$ cat src/rtl/niosii_pio_gen_pkg.sv
// niosii_pio_pkg: register map and mode encodings for the parametrised PIO.
package niosii_pio_pkg;
    localparam logic [2:0] ADDR_DATA = 3'd0;
    localparam logic [2:0] ADDR_DIR  = 3'd1;
    localparam logic [2:0] ADDR_MASK = 3'd2;
    localparam logic [2:0] ADDR_EDGE = 3'd3;
    localparam logic [2:0] ADDR_SET  = 3'd4;
    localparam logic [2:0] ADDR_CLR  = 3'd5;
    localparam int EDGE_RISE = 0;
    localparam int EDGE_FALL = 1;
    localparam int EDGE_ANY  = 2;
    localparam int IRQ_EDGE  = 0;
    localparam int IRQ_LEVEL = 1;
endpackage

$ cat src/rtl/niosii_pio_gen_if.sv
// niosii_pio_gen_if: Avalon-MM slave bus of the PIO (fixed read latency 1).
interface niosii_pio_gen_if;
    logic [2:0]  address;
    logic        chipselect;
    logic        write_n;
    logic        read_n;
    logic [31:0] writedata;
    logic [31:0] readdata;
    modport master (output address, chipselect, write_n, read_n, writedata, input readdata);
    modport slave  (input address, chipselect, write_n, read_n, writedata, output readdata);
endinterface

$ cat src/rtl/niosii_pio_gen_sync_edge.sv
// niosii_pio_sync_edge: input synchroniser, previous-sample register and armed edge detector.
module niosii_pio_sync_edge
    import niosii_pio_pkg::*;
#(
    parameter int DATA_WIDTH  = 32,
    parameter int SYNC_STAGES = 2,
    parameter int EDGE_TYPE   = EDGE_RISE
)(
    input  logic                  clk,
    input  logic                  reset_n,
    input  logic [DATA_WIDTH-1:0] i_in,
    output logic [DATA_WIDTH-1:0] o_sync,
    output logic [DATA_WIDTH-1:0] o_edge
);
    localparam logic [2:0] ARM_CNT = 3'(SYNC_STAGES + 1);
    logic [SYNC_STAGES-1:0][DATA_WIDTH-1:0] r_sync;
    logic [DATA_WIDTH-1:0] r_prev;
    logic [DATA_WIDTH-1:0] w_rise;
    logic [DATA_WIDTH-1:0] w_fall;
    logic [2:0]            r_cnt;
    logic                  w_armed;
    // Arming waits until the chain has flushed, so pins held high through reset are not captured.
    always_ff @(posedge clk or negedge reset_n) begin
        if (!reset_n) begin
            r_sync <= '0;
            r_prev <= '0;
            r_cnt  <= '0;
        end else begin
            r_sync <= {r_sync[SYNC_STAGES-2:0], i_in};
            r_prev <= o_sync;
            if (!w_armed) r_cnt <= r_cnt + 3'd1;
        end
    end
    assign w_armed = r_cnt == ARM_CNT;
    assign o_sync  = r_sync[SYNC_STAGES-1];
    assign w_rise  = o_sync & ~r_prev;
    assign w_fall  = ~o_sync & r_prev;
    assign o_edge  = !w_armed ? '0 :
                     EDGE_TYPE == EDGE_RISE ? w_rise :
                     EDGE_TYPE == EDGE_FALL ? w_fall : w_rise | w_fall;
endmodule

$ cat src/rtl/niosii_pio_gen.sv
// niosii_pio_gen: Avalon-MM PIO with per-bit direction, set/clear, edge capture and maskable irq.
module niosii_pio_gen
    import niosii_pio_pkg::*;
#(
    parameter int          DATA_WIDTH  = 32,
    parameter int          SYNC_STAGES = 2,
    parameter int          EDGE_TYPE   = EDGE_RISE,
    parameter int          IRQ_MODE    = IRQ_EDGE,
    parameter logic [31:0] RESET_VALUE = '0
)(
    input  logic                  clk,
    input  logic                  reset_n,
    niosii_pio_gen_if.slave       bus,
    input  logic [DATA_WIDTH-1:0] i_in_port,
    output logic [DATA_WIDTH-1:0] o_out_port,
    output logic [DATA_WIDTH-1:0] o_oe_port,
    output logic                  o_irq
);
    logic [DATA_WIDTH-1:0] r_out;
    logic [DATA_WIDTH-1:0] r_dir;
    logic [DATA_WIDTH-1:0] r_mask;
    logic [DATA_WIDTH-1:0] r_ec;
    logic [31:0]           r_readdata;
    logic                  r_irq;
    logic [DATA_WIDTH-1:0] w_sync;
    logic [DATA_WIDTH-1:0] w_edge;
    logic [DATA_WIDTH-1:0] w_wd;
    logic [DATA_WIDTH-1:0] w_clr;
    logic [DATA_WIDTH-1:0] w_rdata;
    logic                  w_wr;
    logic                  w_rd;

    niosii_pio_sync_edge #(
        .DATA_WIDTH (DATA_WIDTH),
        .SYNC_STAGES(SYNC_STAGES),
        .EDGE_TYPE  (EDGE_TYPE)
    ) u_sync_edge (
        .clk    (clk),
        .reset_n(reset_n),
        .i_in   (i_in_port),
        .o_sync (w_sync),
        .o_edge (w_edge)
    );

    assign w_wr  = bus.chipselect & ~bus.write_n;
    assign w_rd  = bus.chipselect & ~bus.read_n;
    assign w_wd  = bus.writedata[DATA_WIDTH-1:0];
    assign w_clr = (w_wr && bus.address == ADDR_EDGE) ? w_wd : '0;

    always_comb begin
        w_rdata = bus.address == ADDR_DATA ? (r_out & r_dir) | (w_sync & ~r_dir) :
                  bus.address == ADDR_DIR  ? r_dir :
                  bus.address == ADDR_MASK ? r_mask :
                  bus.address == ADDR_EDGE ? r_ec : '0;
    end

    // A new edge overrides a same-cycle write-1-to-clear on that bit.
    always_ff @(posedge clk or negedge reset_n) begin
        if (!reset_n) begin
            r_out      <= RESET_VALUE[DATA_WIDTH-1:0];
            r_dir      <= '0;
            r_mask     <= '0;
            r_ec       <= '0;
            r_readdata <= '0;
            r_irq      <= 1'b0;
        end else begin
            r_out <= (w_wr && bus.address == ADDR_DATA) ? w_wd :
                     (w_wr && bus.address == ADDR_SET)  ? r_out | w_wd :
                     (w_wr && bus.address == ADDR_CLR)  ? r_out & ~w_wd : r_out;
            if (w_wr && bus.address == ADDR_DIR)  r_dir  <= w_wd;
            if (w_wr && bus.address == ADDR_MASK) r_mask <= w_wd;
            r_ec <= (r_ec & ~w_clr) | w_edge;
            if (w_rd) r_readdata <= 32'(w_rdata);
            r_irq <= IRQ_MODE == IRQ_LEVEL ? |(w_sync & r_mask) : |(r_ec & r_mask);
        end
    end

    assign bus.readdata = r_readdata;
    assign o_out_port   = r_out;
    assign o_oe_port    = r_dir;
    assign o_irq        = r_irq;
endmodule

$ cat src/flat_wrapper.sv
// flat-port wrapper written by rule: the top's interface ports become plain ports
module niosii_pio_gen_flat import niosii_pio_pkg::*;
#(
    parameter int          DATA_WIDTH  = 32,
    parameter int          SYNC_STAGES = 2,
    parameter int          EDGE_TYPE   = EDGE_RISE,
    parameter int          IRQ_MODE    = IRQ_EDGE,
    parameter logic [31:0] RESET_VALUE = '0
)
  (clk, reset_n, i_in_port, o_out_port, o_oe_port, o_irq, bus_address, bus_chipselect, bus_write_n, bus_read_n, bus_writedata, bus_readdata);
  niosii_pio_gen_if bus_i ();
  input  logic clk;
  input  logic reset_n;
  input  logic [DATA_WIDTH-1:0] i_in_port;
  output logic [DATA_WIDTH-1:0] o_out_port;
  output logic [DATA_WIDTH-1:0] o_oe_port;
  output logic o_irq;
  input wire logic [$bits(bus_i.address)-1:0] bus_address;
  input wire logic [$bits(bus_i.chipselect)-1:0] bus_chipselect;
  input wire logic [$bits(bus_i.write_n)-1:0] bus_write_n;
  input wire logic [$bits(bus_i.read_n)-1:0] bus_read_n;
  input wire logic [$bits(bus_i.writedata)-1:0] bus_writedata;
  output wire logic [$bits(bus_i.readdata)-1:0] bus_readdata;
  assign bus_i.address = bus_address;
  assign bus_i.chipselect = bus_chipselect;
  assign bus_i.write_n = bus_write_n;
  assign bus_i.read_n = bus_read_n;
  assign bus_i.writedata = bus_writedata;
  assign bus_readdata = bus_i.readdata;
  niosii_pio_gen #(.DATA_WIDTH(DATA_WIDTH), .SYNC_STAGES(SYNC_STAGES), .EDGE_TYPE(EDGE_TYPE), .IRQ_MODE(IRQ_MODE), .RESET_VALUE(RESET_VALUE)) u_core (.clk(clk), .reset_n(reset_n), .bus(bus_i), .i_in_port(i_in_port), .o_out_port(o_out_port), .o_oe_port(o_oe_port), .o_irq(o_irq));
endmodule
$ cat config.mk
export PLATFORM = ihp-sg13g2
export DESIGN_NAME = niosii_pio_gen_flat
export DESIGN_NICKNAME = d
export VERILOG_FILES = /design/src/rtl/niosii_pio_gen_pkg.sv /design/src/rtl/niosii_pio_gen_if.sv /design/src/rtl/niosii_pio_gen_sync_edge.sv /design/src/rtl/niosii_pio_gen.sv /design/src/flat_wrapper.sv
export SDC_FILE = /design/constraint.sdc
export NUM_CORES = 1
export LEC_CHECK = 0
export BUFFER_PORTS_ARGS = -buffer_cell sg13g2_buf_4
export CORE_ASPECT_RATIO = 0.6
export CORE_UTILIZATION = 40
export DETAILED_ROUTE_END_ITERATION = 6
export GPL_ROUTABILITY_DRIVEN = 0
export PLACE_DENSITY = 0.59
export RECOVER_POWER = 50
export SLEW_MARGIN = 20
export SYNTH_ARGS = -nofsm -noshare
export SYNTH_HDL_FRONTEND = slang
export SYNTH_SLANG_ARGS = --single-unit
$ cat constraint.sdc
create_clock -name clk -period 3.9 [get_ports clk]
set_clock_uncertainty 0.2 [all_clocks]
set_input_delay 0.585 -clock clk [delete_from_list [all_inputs] [get_ports clk]]
set_output_delay 0.585 -clock clk [all_outputs]
set_load 0.01 [all_outputs]
$ cat ihp-sg13g2_excerpts/config.mk
# From ihp-sg13g2/config.mk (excerpt)
# The design's config.mk overrides what is set with ?=.
export DONT_USE_CELLS += \
sg13g2_lgcp_1 \
sg13g2_sighold \
sg13g2_slgcp_1 \
sg13g2_dfrbp_2
export CORE_MARGIN ?= 17.5
export PLACE_DENSITY ?= 0.65
export MIN_ROUTING_LAYER    ?= Metal2
export MAX_ROUTING_LAYER    ?= Metal5
$ cat ihp-sg13g2_excerpts/tech.lef
# From ihp-sg13g2/lef/sg13g2_tech.lef (excerpt)
LAYER Metal1
  TYPE ROUTING ;
  DIRECTION HORIZONTAL ;
  PITCH 0.42 ;
  WIDTH 0.16 ;
END Metal1
LAYER Metal2
  TYPE ROUTING ;
  DIRECTION VERTICAL ;
  PITCH 0.48 ;
  WIDTH 0.20 ;
END Metal2
LAYER Metal3
  TYPE ROUTING ;
  DIRECTION HORIZONTAL ;
  PITCH 0.42 ;
  WIDTH 0.20 ;
END Metal3
LAYER Metal4
  TYPE ROUTING ;
  DIRECTION VERTICAL ;
  PITCH 0.48 ;
  WIDTH 0.20 ;
END Metal4
LAYER Metal5
  TYPE ROUTING ;
  DIRECTION HORIZONTAL ;
  PITCH 0.42 ;
  WIDTH 0.20 ;
END Metal5
# From ihp-sg13g2/lef/sg13g2_stdcell.lef (excerpt)
SITE CoreSite
  CLASS CORE ;
  SIZE 0.48 BY 3.78 ;
END CoreSite
$ cat ihp-sg13g2_excerpts/setRC.tcl
# From ihp-sg13g2/setRC.tcl (excerpt)
# kohm/um and pF/um, for estimates until the routed wires are extracted.
set_layer_rc -layer Metal2 -resistance 2.53519E-03 -capacitance 1.69121E-04
set_layer_rc -layer Metal3 -resistance 1.54329E-03 -capacitance 1.82832E-04
set_layer_rc -layer Metal4 -resistance 6.31424E-04 -capacitance 1.66454E-04
set_layer_rc -layer Metal5 -resistance 6.84051E-04 -capacitance 8.57431E-05
set_wire_rc -signal -resistance 2.07259E-03 -capacitance 1.73072E-04
set_wire_rc -clock -resistance 2.48603E-03 -capacitance 1.44812E-04
$ cat ihp-sg13g2_excerpts/cells.lib
/* Excerpt of the cell library that the flow read, with its values unchanged. Cells: for some kinds
   of gate, the type with the most instances after synthesis of the first run. Some cells of the
   worst setup path after synthesis of the first run are included. Delay tables are given for some
   arcs of that path, cut to the rows and columns near its slews and loads. Where several tables fit
   an arc's edges, the slowest sets its delay; tables that set no delay on this path are left out.
   Other cells, attributes and tables are omitted. */
/* ihp-sg13g2/lib/sg13g2_stdcell_typ_1p20V_25C.lib */
library (sg13g2_stdcell_typ_1p20V_25C) {
  delay_model : table_lookup;
  capacitive_load_unit (1,pf);
  leakage_power_unit : "1pW";
  time_unit : "1ns";
  voltage_unit : "1V";
  input_threshold_pct_fall : 50;
  input_threshold_pct_rise : 50;
  nom_temperature : 25;
  nom_voltage : 1.2;
  output_threshold_pct_fall : 50;
  output_threshold_pct_rise : 50;
  slew_lower_threshold_pct_fall : 20;
  slew_lower_threshold_pct_rise : 20;
  slew_upper_threshold_pct_fall : 80;
  slew_upper_threshold_pct_rise : 80;
  operating_conditions (sg13g2_stdcell_typ_1p20V_25C) {
    process : 1;
    temperature : 25;
    voltage : 1.2;
  }
  lu_table_template (TIMING_DELAY_7x7ds1) {
    variable_1 : input_net_transition;
    variable_2 : total_output_net_capacitance;
  }
  cell (sg13g2_buf_16) {
    area : 45.36;
    pin (X) {
      direction : "output";
      function : "A";
      timing () {
        related_pin : "A";
        timing_sense : positive_unate;
        timing_type : combinational;
        cell_rise (TIMING_DELAY_7x7ds1) {
          index_1 ("0.0186, 0.0966");
          index_2 ("0.001, 0.3744, 0.624");
          values ( \
            "0.0559696, 0.129942, 0.174003", \
            "0.09361, 0.168776, 0.212744" \
          );
        }
      }
    }
    pin (A) {
      direction : "input";
      capacitance : 0.0170499;
      rise_capacitance : 0.0173358;
      fall_capacitance : 0.016764;
    }
  }
  cell (sg13g2_buf_8) {
    area : 23.5872;
    pin (X) {
      direction : "output";
      function : "A";
      timing () {
        related_pin : "A";
        timing_sense : positive_unate;
        timing_type : combinational;
        cell_rise (TIMING_DELAY_7x7ds1) {
          index_1 ("0.0186, 0.0966, 0.174, 0.3294");
          index_2 ("0.001, 0.1872");
          values ( \
            "0.0558704, 0.128711", \
            "0.0936785, 0.167695", \
            "0.118276, 0.194256", \
            "0.153844, 0.234287" \
          );
        }
      }
    }
    pin (A) {
      direction : "input";
      capacitance : 0.00856578;
      rise_capacitance : 0.00870885;
      fall_capacitance : 0.00842272;
    }
  }
  cell (sg13g2_dfrbpq_1) {
    area : 48.9888;
    cell_leakage_power : 510.516;
    pin (Q) {
      direction : "output";
      function : "IQ";
    }
    pin (CLK) {
      direction : "input";
      capacitance : 0.00276968;
      rise_capacitance : 0.00296935;
      fall_capacitance : 0.00253673;
    }
    pin (D) {
      direction : "input";
      capacitance : 0.00141962;
      rise_capacitance : 0.00140953;
      fall_capacitance : 0.00142972;
    }
    pin (RESET_B) {
      direction : "input";
      capacitance : 0.00508666;
      rise_capacitance : 0.00509659;
      fall_capacitance : 0.00507838;
    }
    ff (IQ,IQN) {
      clear : "RESET_B'";
      clocked_on : "CLK";
      next_state : "D";
    }
  }
  cell (sg13g2_inv_4) {
    area : 10.8864;
    pin (Y) {
      direction : "output";
      function : "!(A)";
      timing () {
        related_pin : "A";
        timing_sense : negative_unate;
        timing_type : combinational;
        cell_fall (TIMING_DELAY_7x7ds1) {
          index_1 ("0.0186, 0.0966");
          index_2 ("0.001, 0.0936");
          values ( \
            "0.0162646, 0.0721143", \
            "0.0319803, 0.117677" \
          );
        }
      }
    }
    pin (A) {
      direction : "input";
      capacitance : 0.0112211;
      rise_capacitance : 0.0114223;
      fall_capacitance : 0.0110198;
    }
  }
  cell (sg13g2_mux2_1) {
    area : 18.144;
    cell_leakage_power : 246.339;
    pin (X) {
      direction : "output";
      function : "(!S*A0)+(S*A1)";
      timing () {
        related_pin : "S";
        timing_sense : negative_unate;
        timing_type : combinational;
        when : "(A0 * !A1)";
        cell_fall (TIMING_DELAY_7x7ds1) {
          index_1 ("0.0186, 0.0966, 0.174");
          index_2 ("0.001, 0.0234");
          values ( \
            "0.138607, 0.204684", \
            "0.171992, 0.237997", \
            "0.193266, 0.259153" \
          );
        }
      }
    }
    pin (A0) {
      direction : "input";
      capacitance : 0.00278055;
      rise_capacitance : 0.00282301;
      fall_capacitance : 0.00273808;
    }
    pin (A1) {
      direction : "input";
      capacitance : 0.00288461;
      rise_capacitance : 0.0029269;
      fall_capacitance : 0.00284232;
    }
    pin (S) {
      direction : "input";
      capacitance : 0.00505031;
      rise_capacitance : 0.00509659;
      fall_capacitance : 0.00500403;
    }
  }
  cell (sg13g2_nor2b_2) {
    area : 12.7008;
    pin (Y) {
      direction : "output";
      function : "!(A+!B_N)";
      timing () {
        related_pin : "B_N";
        timing_sense : positive_unate;
        timing_type : combinational;
        cell_rise (TIMING_DELAY_7x7ds1) {
          index_1 ("0.0186, 0.0966");
          index_2 ("0.001, 0.0468, 0.078");
          values ( \
            "0.0785573, 0.213982, 0.30378", \
            "0.116584, 0.252127, 0.34221" \
          );
        }
      }
    }
    pin (A) {
      direction : "input";
      capacitance : 0.00567165;
      rise_capacitance : 0.00582798;
      fall_capacitance : 0.00551533;
    }
    pin (B_N) {
      direction : "input";
      capacitance : 0.00268047;
      rise_capacitance : 0.00272502;
      fall_capacitance : 0.00263592;
    }
  }
  cell (sg13g2_nor3_2) {
    area : 16.3296;
    pin (Y) {
      direction : "output";
      function : "!(A+B+C)";
      timing () {
        related_pin : "C";
        timing_sense : negative_unate;
        timing_type : combinational;
        cell_rise (TIMING_DELAY_7x7ds1) {
          index_1 ("0.0186, 0.0966");
          index_2 ("0.001, 0.0468");
          values ( \
            "0.0462979, 0.253526", \
            "0.0695274, 0.282839" \
          );
        }
      }
    }
    pin (A) {
      direction : "input";
      capacitance : 0.00575969;
      rise_capacitance : 0.00569391;
      fall_capacitance : 0.00582547;
    }
    pin (B) {
      direction : "input";
      capacitance : 0.0057518;
      rise_capacitance : 0.00575015;
      fall_capacitance : 0.00575344;
    }
    pin (C) {
      direction : "input";
      capacitance : 0.00557185;
      rise_capacitance : 0.00574315;
      fall_capacitance : 0.00540054;
    }
  }
  cell (sg13g2_o21ai_1) {
    area : 9.072;
    cell_leakage_power : 126.64;
    pin (Y) {
      direction : "output";
      function : "!((A1+A2)*B1)";
    }
    pin (A1) {
      direction : "input";
      capacitance : 0.00337155;
      rise_capacitance : 0.00346418;
      fall_capacitance : 0.00327892;
    }
    pin (A2) {
      direction : "input";
      capacitance : 0.0033406;
      rise_capacitance : 0.00352754;
      fall_capacitance : 0.00315366;
    }
    pin (B1) {
      direction : "input";
      capacitance : 0.00320963;
      rise_capacitance : 0.00329962;
      fall_capacitance : 0.00311964;
    }
  }
}
; Use of the excerpt's cells after synthesis of the first run
[synth_cells_by_type]
columns = cell, count, total_area_um2
row1 = dfrbpq_1, 260, 12737.1
row2 = o21ai_1, 127, 1152.1
row3 = mux2_1, 114, 2068.4
row4 = buf_8, 7, 165.1
row5 = nor3_2, 3, 49.0
row6 = nor2b_2, 2, 25.4
row7 = buf_16, 1, 45.4
row8 = inv_4, 1, 10.9
row9 = other types (20), 377, 3426.9
row10 = all cells, 892, 19680.3

; Worst setup path after synthesis of the first run, arc by arc
; No wires, ideal clock.
[synth_launch]
kind = in2reg
port_arrival_ns = 0.5850
[synth_path_arcs]
columns = cell, pins, edge_in_out, input_transition_ns, load_cap_pF, cell_delay_ns, out_arrival_ns
row1 = buf_16, A->X, rise->rise, 0.0000, 0.0286, 0.0524, 0.6374
row2 = nor2b_2, B_N->Y, rise->rise, 0.0203, 0.0087, 0.1022, 0.7396
row3 = buf_8, A->X, rise->rise, 0.0546, 0.0398, 0.0886, 0.8282
row4 = inv_4, A->Y, rise->fall, 0.0346, 0.0054, 0.0224, 0.8506
row5 = nor3_2, C->Y, fall->rise, 0.0134, 0.0363, 0.2042, 1.0549
row6 = buf_8, A->X, rise->rise, 0.2590, 0.0510, 0.1588, 1.2136
row7 = mux2_1, S->X, rise->fall, 0.0483, 0.0014, 0.1526, 1.3662
[synth_capture]
arrival_ns = 1.3662
t_required_ns = 3.5783
path_slack_ns = 2.2120

==> flow_summary_export.csv, run 1 <==
group,metric,value,unit
worst_setup_path,cp_max_fo,8,
worst_setup_path,crit_type,"in2reg",
place,io_buffers,168,
synthesis,synth_ff_type,"dfrbpq_1",
worst_setup_path,cp-start-kind,"input port",
worst_setup_path,crit_family,"buffers and inverters",
detailed_routing,drc,0,
sta,period_needed,2270,ps
detailed_routing,drt-pass1-iter-count,4,
detailed_routing,wl_metal3,22700,um
detailed_routing,via_per_inst,6.46,
outcome,run_status,"finished with violations",
sta,setup_tns,0,ps
sta,rsz0062_at_grt,"false",
power,power_frac_seq,0.548,
worst_setup_path,max_stage_delay,360,ps
sta,fin_hold_ws,-2.24,ps
synthesis,syn-num-nets,964,
worst_setup_path,end_kind,"flip-flop",
floorplanning,rows,45,
clock_network,cts_tree,"done",
finish,nets,1261,
synthesis,yosysMostFrequentCell,"dfrbpq_1",
worst_setup_path,arrival,2210,ps
worst_setup_path,path_common_cell,"buf_1",
synthesis,yosysSeqAreaShare,0.647,
worst_setup_path,cp_slowest_cell,"nor2b_1",
clock_network,cts.sinks,260,
finish,final_area,0.0247,mm^2
place,hpwl,34300,um
sta,drv_slew,0,
floorplanning,io_pins,169,
power,clockPowerShare,0.356,
finish,antenna_cells,0,
synthesis,synth_largest_area_cell,"dfrbpq_1",
detailed_routing,top_layer,"Metal4",
synthesis,synth-seq-cells,260,
worst_setup_path,cp_cell_sequence,"buf_4 > buf_1 > nor2_1 > nor2b_1 > buf_1 > buf_1 > a21o_1",
detailed_routing,wl_metal2,21800,um
global_routing,grt_overflow,0,
clock_network,clockBufferDepth,3,
power,p_sw,1.35,mW
power,ir_worst_vdd,3740,uV
detailed_routing,drt-total-wl,45000,um
power,power_density,303,mW/mm^2
power,netSwitchingFraction,0.180,
finish,area_growth,25.7,%
synthesis,synth_common_cells,"dfrbpq_1, o21ai_1, mux2_1",
global_routing,grt_use_total,0.0889,
sta,finalHoldViolCount,1,
synthesis,synth_area_leaders,"dfrbpq_1, mux2_1, o21ai_1",
sta,drv_fanout,0,
global_routing,antenna_found_initial,0,
synthesis,synth.distinct_cells,28,
power,power_leakage,1700,nW
worst_setup_path,critPathRequiredTime,3850,ps
synthesis,syn_area,0.0197,mm^2
floorplanning,die_w,321,um
floorplanning,initial_core_util,0.404,
detailed_routing,final_antenna_net_count,0,
sta,setup_viol,0,
clock_network,cts_resized,0,
floorplanning,die-area,0.0665,mm^2
place,pre_cts_slack,1400,ps
global_routing,grt_first_pass_wirelength,67300,um
worst_hold_path,whs_path_depth,0,
synthesis,synth.avg_cell_area,22.1,um^2
detailed_routing,vias,7724,
clock_network,clk_pin_slew,20,ps
detailed_routing,drtIter0Drc,387,
power,power,7.51,mW
floorplanning,die_y,207,um
synthesis,synthCells,892,
clock_network,cts.htree.levels,3,
detailed_routing,wl_metal4,490,um
worst_setup_path,cp_num_cells,7,
worst_setup_path,cp_num_buf_inv,4,
synthesis,synth.top_cell.area_share,0.647,
finish,drive_gt1_frac,0.103,
power,power_frac_comb,0.097,
power,internal_power,6.15,mW
sta,tightest_slew,640,ps
sta,period_share,0.581,
clock_network,cts_root_buf,"buf_16",
global_routing,grt_max_degree,9,
sta,setup_ws,1630,ps
detailed_routing,routedWlPerCell,37.7,um
floorplanning,coreArea,0.0487,mm^2
floorplanning,tap_cells,0,
sta,slew_headroom,0.745,
clock_network,numCtsBuffers,42,
global_routing,first_global_vias,8514,
clock_network,clock_latency,260,ps
run,cap_violations,0,
place,placed_area,0.0223,mm^2
outcome,violations,"hold timing",
worst_hold_path,hold_path.class,"reg2reg",
synthesis,ys_warn_count,1,
sta,max_freq,441,MHz
worst_setup_path,worstRegToRegCells,6,
==> kinds of logic after synthesis <==
logic type / after synthesis / share of synthesized area
AO/OA/AOI/OAI: 300 / 0.152
buffers and inverters: 111 / 0.0466
flip-flops: 260 / 0.647
multiplexers: 114 / 0.105
AND/OR/NAND/NOR: 107 / 0.0489
==> metal layers <==
| layer | global-route usage | vias up |
|---|---|---|
| Metal5 | 0 | - |
| Metal4 | 0 | 0 |
| Metal3 | 0.162 | 90 |
| Metal2 | 0.196 | 3662 |
| Metal1 | - | 3972 |
==> power by group through the flow <==
stage / sequential [mW] / clock [mW] / combinational [mW]
2_1_floorplan: 4.10 / 0 / 0.335
3_3_place_gp: 4.14 / 0 / 0.758
3_5_place_dp: 4.14 / 0 / 0.763
4_1_cts: 4.12 / 2.69 / 0.782
5_1_grt: 4.14 / 2.78 / 0.797
6_report: 4.11 / 2.67 / 0.725
==> sequential cells by signal, summed over array words and instances, names as in the netlist, 32 cells and up <==
name,cells
u_core.u_sync_edge.o_sync,32
u_core.u_sync_edge.r_prev,32
u_core.r_ec,32
u_core.u_sync_edge.r_sync,32
u_core.o_oe_port,32
u_core.bus.readdata,32
u_core.r_mask,32
u_core.o_out_port,32
==> per-stage QoR <==
stage / std cells / util
floorplan: 892 / -
global placement: 1118 / 0.459
detailed placement: 1118 / 0.459
CTS: 1195 / 0.514
global route: 1195 / 0.509
finish: 1195 / 0.509
==> layout by cell type (no fill, tap or decap), drive strengths merged, types with 3 or more instances in the layout <==
master | synthesis | final
inv | 55 | 56
nor3 | 5 | 5
buf | 56 | 266
nor2 | 30 | 30
dfrbpq | 260 | 260
and2 | 12 | 12
a221oi | 4 | 4
nand4 | 5 | 5
a21o | 40 | 40
mux2 | 114 | 114
or2 | 4 | 4
dlygate4sd2 | 0 | 65
o21ai | 127 | 127
a22oi | 60 | 60
dlygate4sd3 | 0 | 27
a21oi | 69 | 69
nand2b | 39 | 39
nor2b | 4 | 4
nand2 | 3 | 3
==> final timing paths <==
kind | to | from | slack (ps)
setup / recovery | u_core.o_out_port[1]$_DFFE_PN0P_ | bus_address[1] | 1630
min in group asynchronous | u_core.u_sync_edge.r_prev[9]$_DFF_PN0_ | reset_n | 470
setup reg to reg | u_core.r_ec[4]$_DFF_PN0_ | u_core.u_sync_edge.r_cnt[0]$_DFFE_PN0N_ | 2430
hold reg to reg | u_core.u_sync_edge.o_sync[10]$_DFF_PN0_ | u_core.u_sync_edge.r_sync[10]$_DFF_PN0_ | -2
max in group asynchronous | u_core.bus.readdata[12]$_DFFE_PN0P_ | reset_n | 2000
hold / removal | u_core.u_sync_edge.o_sync[10]$_DFF_PN0_ | u_core.u_sync_edge.r_sync[10]$_DFF_PN0_ | -2
==> final cells by class <==
class / count / area, um^2
Clock buffer: 49 / 2220
Multi-Input combinational cell: 521 / 6030
Clock inverter: 1 / 10.9
Sequential cell: 260 / 12700
Timing Repair Buffer: 309 / 3450
Inverter: 55 / 305
Fill cell: 2594 / 23900
==> timing repair <==
action | in CTS | in global routing
endpoints found under the hold margin | 27 | 0
hold buffers | 27 | 0
endpoints found under the setup margin | 0 | 0
setup buffers | 0 | 0
Power figures use the tool's default switching activity.
==> inputs of run 2 (changes only) <==
--- a/config.mk
+++ b/config.mk
@@ -10,7 +10,7 @@
 export CORE_UTILIZATION = 40
 export DETAILED_ROUTE_END_ITERATION = 6
 export GPL_ROUTABILITY_DRIVEN = 0
-export PLACE_DENSITY = 0.59
+export PLACE_DENSITY = 0.61
 export RECOVER_POWER = 50
 export SLEW_MARGIN = 20
 export SYNTH_ARGS = -nofsm -noshare
==> constraint.sdc (replaced) <==
create_clock -name clk -period 2 [get_ports clk]
set_clock_uncertainty 0.2 [all_clocks]
set_input_delay 0.3 -clock clk [delete_from_list [all_inputs] [get_ports clk]]
set_output_delay 0.3 -clock clk [all_outputs]
set_load 0.01 [all_outputs]
==> run 2 against run 1 <==
The flow still finishes with violations (hold timing). Core utilization up 2.0 points. Worst hold slack better by 0.83 ps. Cell area up 4.0%. Clock power up 96%. Die area unchanged. Non-clock buffer count up 56. Power up 97%. Cell count up 4.7%. First-iteration DRC count up 0.78%. Critical path type unchanged. Largest power group unchanged.
==> flow_summary_export.csv, run 2 (synthesis results as in run 1) <==
group,metric,value,unit
outcome,run_status,"finished with violations",
outcome,violations,"hold timing",
detailed_routing,wl_metal4,828,um
clock_network,cts_root_buf,"buf_16",
power,clockPowerShare,0.353,
global_routing,first_global_vias,8572,
finish,final_area,0.0257,mm^2
power,internal_power,12.1,mW
run,cap_violations,0,
sta,period_needed,1570,ps
worst_setup_path,timing.rr.end,"u_core.r_ec[2]$_DFF_PN0_",
detailed_routing,wl_metal3,22100,um
detailed_routing,drtIter0Drc,390,
finish,drive_gt1_frac,0.165,
sta,max_freq,638,MHz
place,pre_cts_slack,191,ps
clock_network,numCtsBuffers,42,
finish,nets,1317,
detailed_routing,vias,7829,
global_routing,antenna_found_initial,0,
worst_hold_path,hold_path.class,"reg2reg",
sta,drv_slew,0,
sta,finalHoldViolCount,3,
finish,antenna_cells,0,
floorplanning,initial_core_util,0.404,
global_routing,grt_overflow,0,
worst_setup_path,end_kind,"flip-flop",
worst_setup_path,r2r-start,"u_core.u_sync_edge.r_cnt[0]$_DFFE_PN0N_",
place,hpwl,34200,um
global_routing,grt_first_pass_wirelength,67200,um
sta,setup_ws,432,ps
floorplanning,die_w,321,um
finish,post-route-util,0.529,
worst_setup_path,crit_type,"in2reg",
clock_network,cts_resized,0,
clock_network,clock_latency,260,ps
worst_setup_path,crit_family,"simple AND/OR/NAND/NOR gates",
floorplanning,die_y,207,um
sta,rsz0062_at_grt,"false",
floorplanning,io_pins,169,
worst_setup_path,path_common_cell,"buf_1",
worst_hold_path,hp-start,"u_core.u_sync_edge.r_sync[29]$_DFF_PN0_",
worst_setup_path,crit_start,"bus_write_n",
worst_hold_path,whs_path_depth,0,
sta,slew_headroom,0.847,
sta,drv_fanout,0,
power,power_frac_comb,0.105,
clock_network,clk_pin_slew,20,ps
worst_setup_path,cp_num_buf_inv,3,
floorplanning,rows,45,
power,ir_worst_vdd,8370,uV
worst_setup_path,arrival,1510,ps
worst_setup_path,max_stage_delay,310,ps
power,power_density,575,mW/mm^2
worst_setup_path,worstRegToRegCells,5,
power,power_frac_seq,0.542,
worst_setup_path,cp_slowest_cell,"nor2b_1",
floorplanning,tap_cells,0,
worst_hold_path,whs_endpoint,"u_core.u_sync_edge.o_sync[29]$_DFF_PN0_",
power,p_sw,2.67,mW
worst_setup_path,cp_max_fo,8,
sta,tightest_slew,384,ps
detailed_routing,via_per_inst,6.26,
detailed_routing,drt-total-wl,45100,um
sta,setup_viol,0,
worst_setup_path,cp-start-kind,"input port",
place,placed_area,0.0226,mm^2
detailed_routing,drc,0,
floorplanning,coreArea,0.0487,mm^2
sta,setup_tns,0,ps
clock_network,cts_tree,"done",
global_routing,grt_use_total,0.0884,
power,power_leakage,1650,nW
clock_network,cts.htree.levels,3,
worst_setup_path,r2r_slack,670,ps
finish,mostFrequentLayoutCell,"dfrbpq_1",
clock_network,clockBufferDepth,3,
finish,area_growth,30.8,%
detailed_routing,wl_metal2,22200,um
worst_setup_path,critPathRequiredTime,1940,ps
power,netSwitchingFraction,0.180,
floorplanning,die-area,0.0665,mm^2
worst_setup_path,cp_cell_sequence,"buf_4 > nand2b_1 > buf_1 > nor2b_1 > buf_1 > a21o_1",
place,io_buffers,168,
detailed_routing,final_antenna_net_count,0,
sta,fin_hold_ws,-1.40,ps
detailed_routing,routedWlPerCell,36.1,um
sta,period_share,0.784,
finish,final_cell_mix,"dfrbpq_1, buf_4, o21ai_1",
global_routing,grt_max_degree,9,
detailed_routing,top_layer,"Metal4",
clock_network,cts.sinks,260,
detailed_routing,drt-pass1-iter-count,4,
==> run 2: how the worst max path moves through the flow <==
stage / endpoint / cells after the start
floorplan: u_core.r_mask[15]$_DFFE_PN0P_ / 7
detailed placement: u_core.o_out_port[5]$_DFFE_PN0P_ / 6
global placement: u_core.r_ec[24]$_DFF_PN0_ / 7
finish: u_core.o_out_port[5]$_DFFE_PN0P_ / 6
global route: u_core.o_out_port[5]$_DFFE_PN0P_ / 6
CTS: u_core.o_out_port[6]$_DFFE_PN0P_ / 6
==> run 2: stage by stage <==
stage               hold slack, ps  instances  power (mW)
finish                       -1.40       1251        14.8
global route                  1.92       1251        15.2
CTS                          0.308       1251        14.9
detailed placement           -15.8       1143        9.58
global placement             -15.8       1143        9.57
floorplan                    -16.4        892        8.64
==> run 2: power groups by stage <==
stage / clock network [mW] / registers, mW / logic [mW]
final: 5.22 / 8.03 / 1.55
after global routing: 5.43 / 8.09 / 1.69
after CTS: 5.24 / 8.03 / 1.59
after detailed placement: 0 / 8.08 / 1.51
after global placement: 0 / 8.07 / 1.50
after floorplan: 0 / 7.99 / 0.653
==> run 2: area by class of cell <==
| class | instances | area (um^2) |
|---|---|---|
| fillers | 2572 | 22900 |
| flip-flops and latches | 260 | 12700 |
| multi-input cells | 521 | 6030 |
| repair buffers | 365 | 4430 |
| clock buffers | 49 | 2220 |
| inverters | 55 | 305 |
| clock inverters | 1 | 10.9 |
==> run 2: metal layers <==
metal,vias up,global-route usage
Metal5,-,0
Metal4,0,0.000457
Metal3,112,0.157
Metal2,3635,0.200
Metal1,4082,-
==> run 2: worst reg2reg max path, delay by kind of cell (launching register included) <==
| kind | cells | stage delay [ps] |
|---|---|---|
| AOI/OAI and AO/OA | 1 | 130 |
| buffers and inverters | 2 | 380 |
| DFF | 1 | 200 |
| and+or+nand+nor | 2 | 280 |
==> run 2: what timing repair did <==
item,in CTS,in global routing
endpoints found under the setup margin,0,0
hold buffers,58,0
setup buffers,0,0
endpoints found under the hold margin,58,0
==> inputs of run 3 (changes only) <==
--- a/config.mk
+++ b/config.mk
@@ -10,7 +10,7 @@
 export CORE_UTILIZATION = 40
 export DETAILED_ROUTE_END_ITERATION = 6
 export GPL_ROUTABILITY_DRIVEN = 0
-export PLACE_DENSITY = 0.61
+export PLACE_DENSITY = 0.59
 export RECOVER_POWER = 50
 export SLEW_MARGIN = 20
 export SYNTH_ARGS = -nofsm -noshare
==> constraint.sdc (replaced) <==
create_clock -name clk -period 1.5 [get_ports clk]
set_clock_uncertainty 0.2 [all_clocks]
set_input_delay 0.225 -clock clk [delete_from_list [all_inputs] [get_ports clk]]
set_output_delay 0.225 -clock clk [all_outputs]
set_load 0.01 [all_outputs]
==> run 3 against run 2 <==
The run still ends with hold timing unresolved. Via count is 1.9% higher. Critical path depth decreased by 2. Cell count rose by 2.9%. Combinational power grew 39%. Core utilization rose by 2.0 points. Die area unchanged. Clock power is 33% higher. Worst setup slack lost 250 ps. Sequential cell count unchanged. Sequential power grew 33%. Critical path type is now in2async. Largest cell class unchanged. Largest power group unchanged.
==> flow_summary_export.csv, run 3 (synthesis results as in run 1) <==
group,metric,value,unit
worst_hold_path,hold_path.class,"reg2reg",
clock_network,clk_pin_slew,20,ps
floorplanning,die_y,207,um
outcome,run_status,"finished with violations",
global_routing,grt_max_degree,9,
finish,antenna_cells,0,
worst_setup_path,end_kind,"asynchronous set/reset pin",
worst_setup_path,cp_num_buf_inv,4,
detailed_routing,vias,7974,
power,power_density,742,mW/mm^2
worst_setup_path,cp_cell_sequence,"buf_1 > buf_1 > buf_8 > buf_1",
detailed_routing,final_antenna_net_count,0,
sta,setup_viol,0,
worst_setup_path,critPathRequiredTime,1380,ps
global_routing,grt_overflow,0,
sta,tightest_slew,311,ps
power,power,19.8,mW
detailed_routing,drt-pass1-iter-count,4,
global_routing,first_global_vias,8705,
sta,period_share,0.878,
power,power_leakage,1630,nW
global_routing,grt_first_pass_wirelength,67200,um
clock_network,cts.htree.levels,3,
finish,mostFrequentLayoutCell,"dfrbpq_1",
sta,rsz0062_at_grt,"false",
place,hpwl,34200,um
floorplanning,tap_cells,0,
finish,drive_gt1_frac,0.195,
finish,final_cell_mix,"dfrbpq_1, buf_4, o21ai_1",
sta,fin_hold_ws,-5.36,ps
worst_hold_path,hp-start,"u_core.u_sync_edge.r_sync[7]$_DFF_PN0_",
clock_network,cts.sinks,260,
clock_network,clock_latency,270,ps
sta,setup_tns,0,ps
global_routing,grt_use_total,0.0894,
floorplanning,io_pins,169,
detailed_routing,wl_metal4,562,um
detailed_routing,drc,0,
worst_setup_path,r2r_slack,260,ps
worst_setup_path,cp_slowest_cell,"buf_1",
power,ir_worst_vdd,8500,uV
outcome,violations,"hold timing",
finish,area_growth,35.7,%
worst_setup_path,max_stage_delay,340,ps
worst_setup_path,crit_type,"in2async",
sta,setup_ws,182,ps
floorplanning,die_w,321,um
place,io_buffers,168,
worst_setup_path,cp_max_fo,8,
detailed_routing,wl_metal2,22400,um
worst_setup_path,r2r-start,"u_core.u_sync_edge.r_cnt[0]$_DFFE_PN0N_",
sta,drv_slew,0,
detailed_routing,drt-total-wl,45500,um
worst_setup_path,crit_start,"reset_n",
floorplanning,rows,45,
run,cap_violations,0,
floorplanning,coreArea,0.0487,mm^2
finish,post-route-util,0.549,
detailed_routing,drtIter0Drc,358,
worst_setup_path,path_common_cell,"buf_1",
clock_network,numCtsBuffers,42,
clock_network,clockBufferDepth,3,
detailed_routing,via_per_inst,6.20,
clock_network,cts_root_buf,"buf_16",
finish,nets,1353,
detailed_routing,routedWlPerCell,35.3,um
sta,finalHoldViolCount,2,
sta,max_freq,759,MHz
floorplanning,initial_core_util,0.404,
sta,drv_fanout,0,
worst_setup_path,arrival,1200,ps
floorplanning,die-area,0.0665,mm^2
worst_setup_path,crit_family,"buffers and inverters",
sta,slew_headroom,0.876,
worst_setup_path,cp-start-kind,"input port",
clock_network,cts_tree,"done",
place,pre_cts_slack,50.8,ps
detailed_routing,wl_metal3,22400,um
sta,period_needed,1320,ps
global_routing,antenna_found_initial,0,
[run 3: cell types whose count changed in the layout (fill, tap and decap cells not counted)]
cell,change
buf_1,-39
dlygate4sd3_1,+31
buf_8,+19
buf_2,+13
buf_4,+13
dlygate4sd2_1,-1
[run 3: final cells by class]
class                   count  area (um^2)
clock buffers              49         2220
clock inverters             1         10.9
fillers                  2476        22000
inverters                  55          305
multi-input cells         521         6030
flip-flops and latches    260        12700
repair buffers            401         5400
[run 3: metal layers]
metal / global-route usage / vias to the layer above / share of wire
Metal1: - / 4158 / -
Metal4: 0.000261 / 4 / 0.012
Metal3: 0.162 / 110 / 0.49
Metal5: 0 / - / 0.0022
Metal2: 0.199 / 3702 / 0.49
[run 3: what timing repair did]
| item | 4_1_cts | 5_1_grt |
|---|---|---|
| resized for setup | 0 | 0 |
| endpoints found under the setup margin | 0 | 0 |
| setup buffers | 0 | 0 |
| hold buffers | 88 | 1 |
| hold endpoints to repair | 170 | 1 |
[run 3: path summary, 6_finish.rpt]
path / end / cells after the start
worst min-delay path: u_core.u_sync_edge.o_sync[7]$_DFF_PN0_ / 0
max in group clk: u_core.r_ec[31]$_DFF_PN0_ / 4
worst max-delay path: u_core.u_sync_edge.o_sync[0]$_DFF_PN0_ / 4
worst min register to register: u_core.u_sync_edge.o_sync[7]$_DFF_PN0_ / 0
worst max register to register: u_core.r_ec[31]$_DFF_PN0_ / 4
min in group asynchronous: u_core.u_sync_edge.r_sync[2]$_DFF_PN0_ / 2
[run 3: worst register-to-register path: stages, from the launching register on]
cell and delay, ps:
dfrbpq_1 210, nand2_1 80, or2_1 240, buf_1 240, o21ai_1 140
[run 3: per-stage QoR]
stage	instances	area [um^2]	hold slack, ps
2_1_floorplan	892	19700	-16.4
3_5_place_dp	1148	23100	-15.8
5_1_grt	1287	26700	2.19
4_1_cts	1286	26700	0.357
3_3_place_gp	1148	23100	-15.7
6_report	1287	26700	-5.36
[run 3: report_power, final]
group	switching, mW	total [mW]	internal [mW]
registers	0.505	10.7	10.2
clock network	2.20	6.95	4.75
logic	0.852	2.15	1.30
